==> config.mk <==
export PLATFORM = ihp-sg13g2
export DESIGN_NAME = apb_master
export DESIGN_NICKNAME = d
export VERILOG_FILES = /design/src/rtl/apb_pkg.sv /design/src/rtl/apb_master.sv
export SDC_FILE = /design/constraint.sdc
export NUM_CORES = 1
export LEC_CHECK = 0
export CORE_MARGIN = 18
export CORE_UTILIZATION = 36
export CTS_BUF_LIST = sg13g2_buf_8
export CTS_CLUSTER_SIZE = 4
export DETAILED_ROUTE_END_ITERATION = 10
export DONT_BUFFER_PORTS = 1
export GPL_TIMING_DRIVEN = 0
export PLACE_DENSITY = 0.63
export SYNTH_ARGS = -nofsm -noshare
export SYNTH_HDL_FRONTEND = slang
export SYNTH_SLANG_ARGS = --single-unit
==> constraint.sdc <==
create_clock -name pclk -period 2.1 [get_ports pclk]
set_input_delay 0 -clock pclk [delete_from_list [all_inputs] [get_ports pclk]]
set_output_delay 0 -clock pclk [all_outputs]
set_load 0.005 [all_outputs]
==> src/rtl/apb_pkg.sv <==
// Shared APB definitions: FSM state encoding, default bus widths and
// command/response records used by the master, the slave and benches.
package apb_pkg;

  localparam int APB_ADDR_W = 32;
  localparam int APB_DATA_W = 32;

  typedef enum logic [1:0] {
    IDLE   = 2'd0,
    SETUP  = 2'd1,
    ACCESS = 2'd2
  } apb_state_t;

  typedef struct packed {
    logic                  write;
    logic [APB_ADDR_W-1:0] addr;
    logic [APB_DATA_W-1:0] wdata;
  } apb_cmd_t;

  typedef struct packed {
    logic                  err;
    logic [APB_DATA_W-1:0] rdata;
  } apb_rsp_t;

endpackage

==> src/rtl/apb_master.sv <==
// APB3 master: turns valid/ready commands into SETUP/ACCESS transfers and
// returns a one-cycle response. Optional ACCESS timeout: APB_MASTER_TIMEOUT_EN.
module apb_master
  import apb_pkg::*;
#(
  parameter int ADDR_W  = APB_ADDR_W,
  parameter int DATA_W  = APB_DATA_W,
  parameter int TIMEOUT = 16
) (
  input  logic              pclk,
  input  logic              preset,
  input  logic              cmd_valid,
  output logic              cmd_ready,
  input  logic              cmd_write,
  input  logic [ADDR_W-1:0] cmd_addr,
  input  logic [DATA_W-1:0] cmd_wdata,
  output logic              rsp_valid,
  output logic [DATA_W-1:0] rsp_rdata,
  output logic              rsp_err,
  output logic              psel,
  output logic              penable,
  output logic              pwrite,
  output logic [ADDR_W-1:0] paddr,
  output logic [DATA_W-1:0] pwdata,
  input  logic [DATA_W-1:0] prdata,
  input  logic              pready,
  input  logic              pslvrr
);

  apb_state_t state, state_nxt;
  logic       accept;
  logic       done;
  logic       tmo;

  if (TIMEOUT < 1) begin : g_timeout_chk
    $error("apb_master: TIMEOUT must be at least 1");
  end

  assign accept = cmd_valid && cmd_ready;
  assign done   = (state == ACCESS) && pready;

`ifdef APB_MASTER_TIMEOUT_EN
  localparam int CNT_W = $clog2(TIMEOUT + 1);
  logic [CNT_W-1:0] tmo_cnt;

  // Counts pready=0 ACCESS cycles; fires on the edge that would make it TIMEOUT.
  always_ff @(posedge pclk or negedge preset) begin
    if (!preset) begin
      tmo_cnt <= '0;
    end else if (state == SETUP) begin
      tmo_cnt <= '0;
    end else if ((state == ACCESS) && !pready) begin
      tmo_cnt <= tmo_cnt + 1'b1;
    end
  end

  assign tmo = (state == ACCESS) && !pready && (tmo_cnt == CNT_W'(TIMEOUT - 1));
`else
  assign tmo = 1'b0;
`endif

  always_ff @(posedge pclk or negedge preset) begin
    if (!preset) begin
      state <= IDLE;
    end else begin
      state <= state_nxt;
    end
  end

  always_comb begin
    state_nxt = state;
    case (state)
      IDLE:    if (accept) state_nxt = SETUP;
      SETUP:   state_nxt = ACCESS;
      ACCESS: begin
        if (pready) begin
          state_nxt = accept ? SETUP : IDLE;
        end else if (tmo) begin
          state_nxt = IDLE;
        end
      end
      default: state_nxt = IDLE;
    endcase
  end

  // cmd_ready follows pready in ACCESS so the next command can chain into SETUP.
  always_comb begin
    psel      = 1'b0;
    penable   = 1'b0;
    cmd_ready = 1'b0;
    case (state)
      IDLE:    cmd_ready = 1'b1;
      SETUP:   psel = 1'b1;
      ACCESS: begin
        psel      = 1'b1;
        penable   = 1'b1;
        cmd_ready = pready;
      end
      default: ;
    endcase
  end

  always_ff @(posedge pclk or negedge preset) begin
    if (!preset) begin
      pwrite <= 1'b0;
      paddr  <= '0;
      pwdata <= '0;
    end else if (accept) begin
      pwrite <= cmd_write;
      paddr  <= cmd_addr;
      pwdata <= cmd_write ? cmd_wdata : '0;
    end
  end

  always_ff @(posedge pclk or negedge preset) begin
    if (!preset) begin
      rsp_valid <= 1'b0;
      rsp_err   <= 1'b0;
      rsp_rdata <= '0;
    end else begin
      rsp_valid <= done || tmo;
      if (done) begin
        rsp_err   <= pslvrr;
        rsp_rdata <= pwrite ? '0 : prdata;
      end else if (tmo) begin
        rsp_err   <= 1'b1;
        rsp_rdata <= '0;
      end
    end
  end

endmodule
==> impl_metrics.json, run 1 <==
{
  "cp-endpoint": "pwdata[7]",
  "synth_top_cell_by_area": "dfrbpq_1",
  "grt_setup_unrepaired": "false",
  "cp.depth": 7,
  "cts.sinks": 101,
  "grt_max_degree": 102,
  "cp-start-kind": "flop",
  "grt_pass1_vias": 3102,
  "r2r_end": "pwdata[7]",
  "cts_resized": 0,
  "seq_area_frac_synth_pct": 65.2,
  "cp_num_buf_inv": 4,
  "final_cell_mix": "dlygate4sd3_1 (101), dfrbpq_1 (101), mux2_1 (66)",
  "area_growth_syn_to_layout_pct": 30.9,
  "drv_slew": 0,
  "portBuffers": 0,
  "initial_core_util_pct": 36.6,
  "power_density_nw_per_um2": 552,
  "hold_path_class": "primary input to asynchronous set/reset pin",
  "ios": 204,
  "drt_iter0_markers": 152,
  "r2r_slack_ps": 530,
  "htree_levels": 4,
  "synthesis.area_um2": 7590,
  "drt-pass1-iter-count": 4,
  "worstPathMaxFanout": 8,
  "ys_ff_latch": 101,
  "dieWidth_um": 181,
  "critPathTopFamily": "buffers and inverters",
  "synthTopCellsByArea": "dfrbpq_1 (65%), mux2_1 (16%), nand2b_1 (4.1%)",
  "fmax_mhz": 637,
  "taps": 0,
  "wire_per_inst_um": 38.0,
  "tritoncts": "done",
  "clk_latency_ps": 230,
  "cts_setup_buffers": 0,
  "grt_remaining_overflow": 0,
  "fin_area_um2": 9940,
  "place_inst": 348,
  "cp_cell_sequence": "nor2b_1, nor3_2, buf_4, buf_1, buf_8, buf_1, mux2_1",
  "syn_area_per_cell_um2": 23.1,
  "ant_nets": 0,
  "cp.required_ps": 2210,
  "instances_no_fill": 479,
  "p_comb_share_pct": 13.5,
  "fillers": 1085,
  "internal-power_mw": 4.40,
  "routed_wl_um": 18200,
  "numCtsBuffers": 17,
  "cp-end-kind": "flop",
  "yosysWarnings": 1,
  "reg2reg_depth": 7,
  "p_total_mw": 5.48,
  "cts_root_buf": "buf_8",
  "final.setup.tns_ps": 0,
  "syn_nets": 430,
  "postCtsHoldBufs": 99,
  "fin_skew_ps": 3.13,
  "drive_above_1_share_pct": 6.68,
  "p_seq_share_pct": 66.6,
  "vias_per_cell": 5.94,
  "maxSlewHeadroom_pct": 86.2,
  "critPathMostFrequentCell": "buf_1",
  "dp_slack_ps": 510,
  "layout_min_cycle_time_ps": 1570,
  "status": "finished, violations left",
  "num_vias": 2843,
  "antenna_cells": 0,
  "die-area_um2": 32800,
  "r2r_start": "state[1]",
  "final_net_count": 572,
  "violations": "max-fanout violations",
  "crit_start": "state[1]",
  "grt_pass1_wl_um": 26100,
  "setup_viol_count_final": 0,
  "dpl_cell_area_um2": 7730,
  "p_leak_nw": 774,
  "criticalPathCategory": "flop to flop",
  "p_sw_mw": 1.08,
  "critPathSlowestCell": "buf_1",
  "synth.distinct_cells": 15,
  "max_cap_viol_count": 0,
  "ir_drop_v": 0.00368,
  "syn_inst": 328,
  "place_hpwl_um": 12700,
  "drv_fanout": 3,
  "routabilityCongestion": 0.600,
  "worstMarginPinSlew_ps": 347,
  "cpPeakStageDelay_ps": 290,
  "std_cell_rows": 38,
  "setup_ws_ps": 531,
  "clkSlewWorstSetupHoldPaths_ps": 30,
  "antenna_found_initial": 0,
  "worstPathArrival_ps": 1680,
  "fin_crit_sh_pct": 74.7,
  "dieHeight_um": 181,
  "netlist.area_leader.share_pct": 65.2,
  "p_clk_share_pct": 19.9,
  "finalHoldViolations": 0,
  "grt.total_usage_pct": 7.29,
  "drcViolationCount": 0,
  "clock_path_buffers": 2,
  "swShare_pct": 19.7,
  "core_area_um2": 20800
}
[registers in the layout, indices dropped and copies added, names as in the netlist]
name and flops:
rsp_rdata 32, state 2, pwdata 32, paddr 32
pwrite 1, rsp_valid 1, rsp_err 1
[cells by family (layout without fill, tap and decap cells)]
group | count (synthesis) | in the layout | share of synthesized area, %
AOI/OAI and AO/OA | 33 | 33 | 3.94
buffers and inverters | 25 | 176 | 3.44
DFF | 101 | 101 | 65.2
muxes | 66 | 66 | 15.8
and+or+nand+nor | 103 | 103 | 11.6
[power by group through the flow]
stage / Sequential [mW] / Combinational (mW) / Clock, mW
finish: 3.65 / 0.741 / 1.09
floorplan: 3.53 / 0.475 / 0
detailed placement: 3.68 / 0.588 / 0
CTS: 3.67 / 0.700 / 1.12
global placement: 3.68 / 0.534 / 0
global route: 3.71 / 0.813 / 1.18
[metal layers]
metal   wire length (µm)  share of wire, %  global-route usage [%]
Metal3              8030                44                    11.4
Metal4               158              0.87                       0
Metal5                 0                 0                       0
Metal2             10000                55                    18.6
[worst min-delay path by stage]
stage | startpoint | to | cells after the start
after global placement | pready | state[1] | 1
after CTS | preset | rsp_rdata[15] | 0
after detailed placement | pready | state[1] | 1
after floorplan | pready | state[1] | 1
after global routing | preset | rsp_rdata[18] | 1
final | preset | rsp_rdata[18] | 1
[metrics by stage]
step / util (%) / hold slack (ps)
4_1_cts: 47.3 / -102
5_1_grt: 47.9 / 16.2
3_3_place_gp: 36.6 / 87.9
6_report: 47.9 / 28.8
2_1_floorplan: - / 81.8
3_5_place_dp: 37.3 / 101
[synthesized netlist by cell type]
cell and count:
buf_1 10, buf_8 4, inv_1 3, nand2b_1 34
buf_2 7, nand3b_1 1, nor2_1 1, mux2_1 66
nor3_2 1, nand2_1 33, dfrbpq_1 101, nor2b_1 1
buf_4 1, and2_1 32, o21ai_1 33
[area by class of cell]
type                       instances  area [µm²]  share of cell area [%]
sequential                       101        4950                    49.8
multi-input combinational        202        2380                    24.0
timing repair buffer             123        1890                    19.0
clock buffer                      17         401                    4.04
buffer                            22         245                    2.47
clock inverter                    11        59.9                   0.603
inverter                           3        16.3                   0.164
Power figures use the tool's default switching activity.
==> inputs of run 2 (changes only) <==
--- a/config.mk
+++ b/config.mk
@@ -12,7 +12,7 @@
 export DETAILED_ROUTE_END_ITERATION = 10
 export DONT_BUFFER_PORTS = 1
 export GPL_TIMING_DRIVEN = 0
-export PLACE_DENSITY = 0.63
+export PLACE_DENSITY = 0.65
 export SYNTH_ARGS = -nofsm -noshare
 export SYNTH_HDL_FRONTEND = slang
 export SYNTH_SLANG_ARGS = --single-unit
==> constraint.sdc (replaced) <==
create_clock -name pclk -period 1.3 [get_ports pclk]
set_input_delay 0 -clock pclk [delete_from_list [all_inputs] [get_ports pclk]]
set_output_delay 0 -clock pclk [all_outputs]
set_load 0.005 [all_outputs]
==> impl_metrics.json, run 2 (synthesis gave the netlist of run 1 again) <==
{
  "cp-start-kind": "flop",
  "fin_crit_sh_pct": 93.0,
  "area_growth_syn_to_layout_pct": 31.5,
  "max_cap_viol_count": 0,
  "numCtsBuffers": 17,
  "antenna_cells": 0,
  "routed_wl_um": 18000,
  "fin_skew_ps": 5.59,
  "final_cell_mix": "dlygate4sd3_1 (101), dfrbpq_1 (101), mux2_1 (66)",
  "wire_per_inst_um": 37.5,
  "layout_min_cycle_time_ps": 1210,
  "drv_slew": 0,
  "worstMarginPinSlew_ps": 291,
  "ir_drop_v": 0.0101,
  "power_density_nw_per_um2": 887,
  "htree_levels": 4,
  "taps": 0,
  "setup_ws_ps": 91.0,
  "instances_no_fill": 480,
  "status": "finished, violations left",
  "hold_path_class": "primary input to asynchronous set/reset pin",
  "drive_above_1_share_pct": 7.92,
  "setup_viol_count_final": 0,
  "ios": 204,
  "fillers": 1109,
  "tritoncts": "done",
  "core_area_um2": 20800,
  "cts_root_buf": "buf_8",
  "cp.required_ps": 1420,
  "p_leak_nw": 770,
  "die-area_um2": 32800,
  "grt_pass1_wl_um": 25900,
  "routabilityCongestion": 0.579,
  "drt-pass1-iter-count": 4,
  "dieWidth_um": 181,
  "drt_iter0_markers": 196,
  "whs_ps": -18.8,
  "initial_core_util_pct": 36.6,
  "grt_max_degree": 102,
  "clock_path_buffers": 2,
  "drv_fanout": 4,
  "grt_remaining_overflow": 0,
  "portBuffers": 0,
  "worstPathArrival_ps": 1320,
  "cp-end-kind": "flop",
  "cts.sinks": 101,
  "maxSlewHeadroom_pct": 88.4,
  "dp_slack_ps": -227,
  "clkSlewWorstSetupHoldPaths_ps": 30,
  "p_total_mw": 8.85,
  "dieHeight_um": 181,
  "reg_top3": "paddr: 32 flops, pwdata: 32 flops, rsp_rdata: 32 flops",
  "drcViolationCount": 0,
  "num_vias": 2866,
  "grt.total_usage_pct": 7.20,
  "grt_pass1_vias": 3083,
  "violations": "negative hold slack, max-fanout violations",
  "final_net_count": 573,
  "finalHoldViolations": 32,
  "ant_nets": 0,
  "fmax_mhz": 827,
  "vias_per_cell": 5.97,
  "place_inst": 348,
  "clk_latency_ps": 230,
  "antenna_found_initial": 0,
  "std_cell_rows": 38,
  "criticalPathCategory": "flop to flop",
  "worstPathMaxFanout": 8,
  "place_hpwl_um": 12500
}
-- run 2: power by group --
group | switching [mW] | internal, mW
Combinational | 0.460 | 0.748
Sequential | 0.485 | 5.40
Clock | 0.779 | 0.979
Total | 1.72 | 7.13
-- run 2: final timing paths --
check | slack (ps) | endpoint | start | depth (start not counted)
setup / recovery | 90 | pwdata[25] | state[1] | 7
hold / removal | -20 | pwdata[4] | preset | 1
setup reg to reg | 90 | pwdata[25] | state[1] | 7
hold reg to reg | 300 | rsp_rdata[7] | rsp_rdata[7] | 2
max in group asynchronous | 170 | paddr[25] | preset | 3
min in group pclk | 80 | rsp_rdata[31] | pready | 4
-- run 2: stage by stage --
step	util, %	instance area (µm²)	TNS, ps
floorplan	-	7590	0
detailed placement	37.3	7730	-4970
finish	48.1	9980	0
CTS	47.3	9820	0
global placement	36.6	7590	0
global route	48.1	9980	-2.74
-- run 2: what timing repair did --
item / CTS / global route
hold endpoints to repair: 200 / 69
pin swaps: 0 / 1
setup endpoints to repair: 24 / 42
hold buffers: 99 / 4
setup buffers: 0 / 1
resized for setup: 5 / 5
-- run 2: layout make-up --
class | count | area [µm²] | share of cell area, %
Buffer | 22 | 254 | 2.55
Clock buffer | 17 | 401 | 4.02
Clock inverter | 11 | 59.9 | 0.600
Inverter | 3 | 16.3 | 0.164
Multi-Input combinational cell | 202 | 2380 | 23.9
Sequential cell | 101 | 4950 | 49.6
Timing Repair Buffer | 124 | 1920 | 19.2
-- run 2: worst max-delay path, stage by stage, from the launching register on --
cell and delay [ps]:
dfrbpq_1 190, nor2b_1 100, nor3_2 130, buf_8 110, buf_4 130, buf_8 90
buf_2 140, mux2_1 190
-- run 2: metal layers --
metal	track usage [%]	wire length, µm	share of wire, %
Metal2	18.8	10300	57
Metal3	10.8	7540	42
Metal4	0.164	159	0.88
Metal5	0	0	0
==> inputs of run 3 (changes only) <==
--- a/config.mk
+++ b/config.mk
@@ -12,7 +12,9 @@
 export DETAILED_ROUTE_END_ITERATION = 10
 export DONT_BUFFER_PORTS = 1
 export GPL_TIMING_DRIVEN = 0
-export PLACE_DENSITY = 0.65
+export PLACE_DENSITY_LB_ADDON = 0.12
+export REMOVE_ABC_BUFFERS = 1
+export SETUP_SLACK_MARGIN = 0.2
 export SYNTH_ARGS = -nofsm -noshare
 export SYNTH_HDL_FRONTEND = slang
 export SYNTH_SLANG_ARGS = --single-unit
==> impl_metrics.json, run 3 (synthesis gave the netlist of run 1 again) <==
{
  "status": "finished, violations left",
  "violations": "negative hold slack, max-fanout violations",
  "initial_core_util_pct": 36.6,
  "fmax_mhz": 969,
  "std_cell_rows": 38,
  "cp-start-kind": "flop",
  "fin_crit_sh_pct": 79.4,
  "r2r_end": "paddr[22]",
  "p_leak_nw": 771,
  "critPathMostFrequentCell": "buf_4",
  "wire_per_inst_um": 36.3,
  "worstPathMaxFanout": 8,
  "drt-pass1-iter-count": 4,
  "grt_pass1_wl_um": 24900,
  "cts.sinks": 101,
  "final_net_count": 562,
  "p_comb_share_pct": 12.8,
  "antenna_found_initial": 0,
  "critPathSlowestCell": "dfrbpq_1",
  "maxSlewHeadroom_pct": 93.3,
  "area_growth_syn_to_layout_pct": 28.8,
  "hold_path_class": "primary input to asynchronous set/reset pin",
  "grt_pass1_vias": 3075,
  "ir_drop_v": 0.00606,
  "drcViolationCount": 0,
  "whs_ps": -124,
  "power_density_nw_per_um2": 895,
  "layout_min_cycle_time_ps": 1030,
  "antenna_cells": 0,
  "final_cell_mix": "dfrbpq_1 (101), dlygate4sd3_1 (99), mux2_1 (66)",
  "worstPathArrival_ps": 1140,
  "p_total_mw": 8.74,
  "ios": 204,
  "clkSlewWorstSetupHoldPaths_ps": 30,
  "p_seq_share_pct": 67.1,
  "reg_top3": "paddr: 32 flops, pwdata: 32 flops, rsp_rdata: 32 flops",
  "drv_fanout": 1,
  "place_inst": 335,
  "criticalPathCategory": "flop to flop",
  "grt_max_degree": 102,
  "die-area_um2": 32800,
  "instances_no_fill": 469,
  "taps": 0,
  "numCtsBuffers": 17,
  "vias_per_cell": 5.86,
  "cp-end-kind": "flop",
  "routabilityCongestion": 0.563,
  "dieWidth_um": 181,
  "fin_util_pct": 47.1,
  "fillers": 1145,
  "worstMarginPinSlew_ps": 168,
  "fin_skew_ps": 3.60,
  "reg2reg_depth": 6,
  "swShare_pct": 18.8,
  "grt_remaining_overflow": 0,
  "tritoncts": "done",
  "cp_cell_sequence": "nor2b_1, nor3_2, buf_4, buf_2, buf_4, mux2_1",
  "cts_root_buf": "buf_8",
  "setup_viol_count_final": 0,
  "grt_setup_unrepaired": "false",
  "num_vias": 2749,
  "finalHoldViolations": 101,
  "drv_slew": 0,
  "setup_ws_ps": 268,
  "clk_latency_ps": 230,
  "r2r_slack_ps": 270,
  "max_cap_viol_count": 0,
  "r2r_start": "state[1]",
  "ant_nets": 0,
  "p_clk_share_pct": 20.1,
  "p_sw_mw": 1.65,
  "dp_slack_ps": -140,
  "htree_levels": 4,
  "layout_commonest_cell": "dfrbpq_1",
  "portBuffers": 0,
  "drive_above_1_share_pct": 7.25,
  "drt_iter0_markers": 131,
  "core_area_um2": 20800,
  "grt.total_usage_pct": 6.89,
  "place_hpwl_um": 11800,
  "routed_wl_um": 17000,
  "internal-power_mw": 7.10,
  "clock_path_buffers": 2,
  "cpPeakStageDelay_ps": 190,
  "dieHeight_um": 181,
  "postCtsHoldBufs": 99,
  "cp.required_ps": 1410
}
## run 3: cell count changes in the layout (fill, tap and decap cells not counted)
cell / previous run / this run
buf_16: 2 / 0
buf_1: 25 / 20
buf_4: 3 / 6
dlygate4sd3_1: 101 / 99
buf_8: 22 / 19
buf_2: 10 / 8
## run 3: per-stage QoR
step	TNS [ps]	instance area (µm²)
detailed placement	-1260	7560
floorplan	-86520	7340
CTS	0	9680
global placement	-149560	7340
finish	0	9770
global route	0	9770
## run 3: cell type report
| cell class | instances | area, µm² | area share (%) |
|---|---|---|---|
| multi-input cells | 202 | 2380 | 24.4 |
| repair buffers | 135 | 1970 | 20.1 |
| clock buffers | 17 | 401 | 4.10 |
| clock inverters | 11 | 59.9 | 0.613 |
| inverters | 3 | 16.3 | 0.167 |
| flip-flops and latches | 101 | 4950 | 50.6 |
## run 3: worst max-delay path, delay by kind of cell (launching register included)
| kind | cells | cell delay, ps |
|---|---|---|
| buffers and inverters | 3 | 370 |
| DFF | 1 | 190 |
| muxes | 1 | 180 |
| and+or+nand+nor | 2 | 170 |
## run 3: power groups by stage
stage                     clock [mW]  sequential (mW)  combinational (mW)
final                           1.75             5.87                1.12
after global routing            1.91             5.97                1.23
after CTS                       1.82             5.91                1.09
after floorplan                    0             5.71               0.754
after detailed placement           0             5.93               0.888
after global placement             0             5.99               0.877
## run 3: how the worst max path moves through the flow
| stage | start | endpoint | slack (ps) | cells after the start |
|---|---|---|---|---|
| 2_1_floorplan | state[1] | paddr[0] | -990 | 3 |
| 3_3_place_gp | state[1] | pwdata[23] | -1660 | 3 |
| 3_5_place_dp | state[1] | pwdata[25] | -140 | 6 |
| 4_1_cts | state[1] | pwdata[25] | 190 | 6 |
| 5_1_grt | state[0] | rsp_rdata[24] | 200 | 6 |
| 6_report | state[1] | paddr[22] | 270 | 6 |
## run 3: per-layer routing
metal	track usage, %	vias to the layer above	routed length [µm]	share of wire, %
Metal1	-	1442	-	-
Metal4	0	0	53	0.31
Metal3	11.5	11	7970	47
Metal5	0	-	0	0
Metal2	16.7	1296	8990	53
## run 3: repair_timing
action                                  4_1_cts  5_1_grt
endpoints found under the setup margin       55       74
setup buffers                                 0        1
resized for setup                            16        8
hold endpoints to repair                    200       87
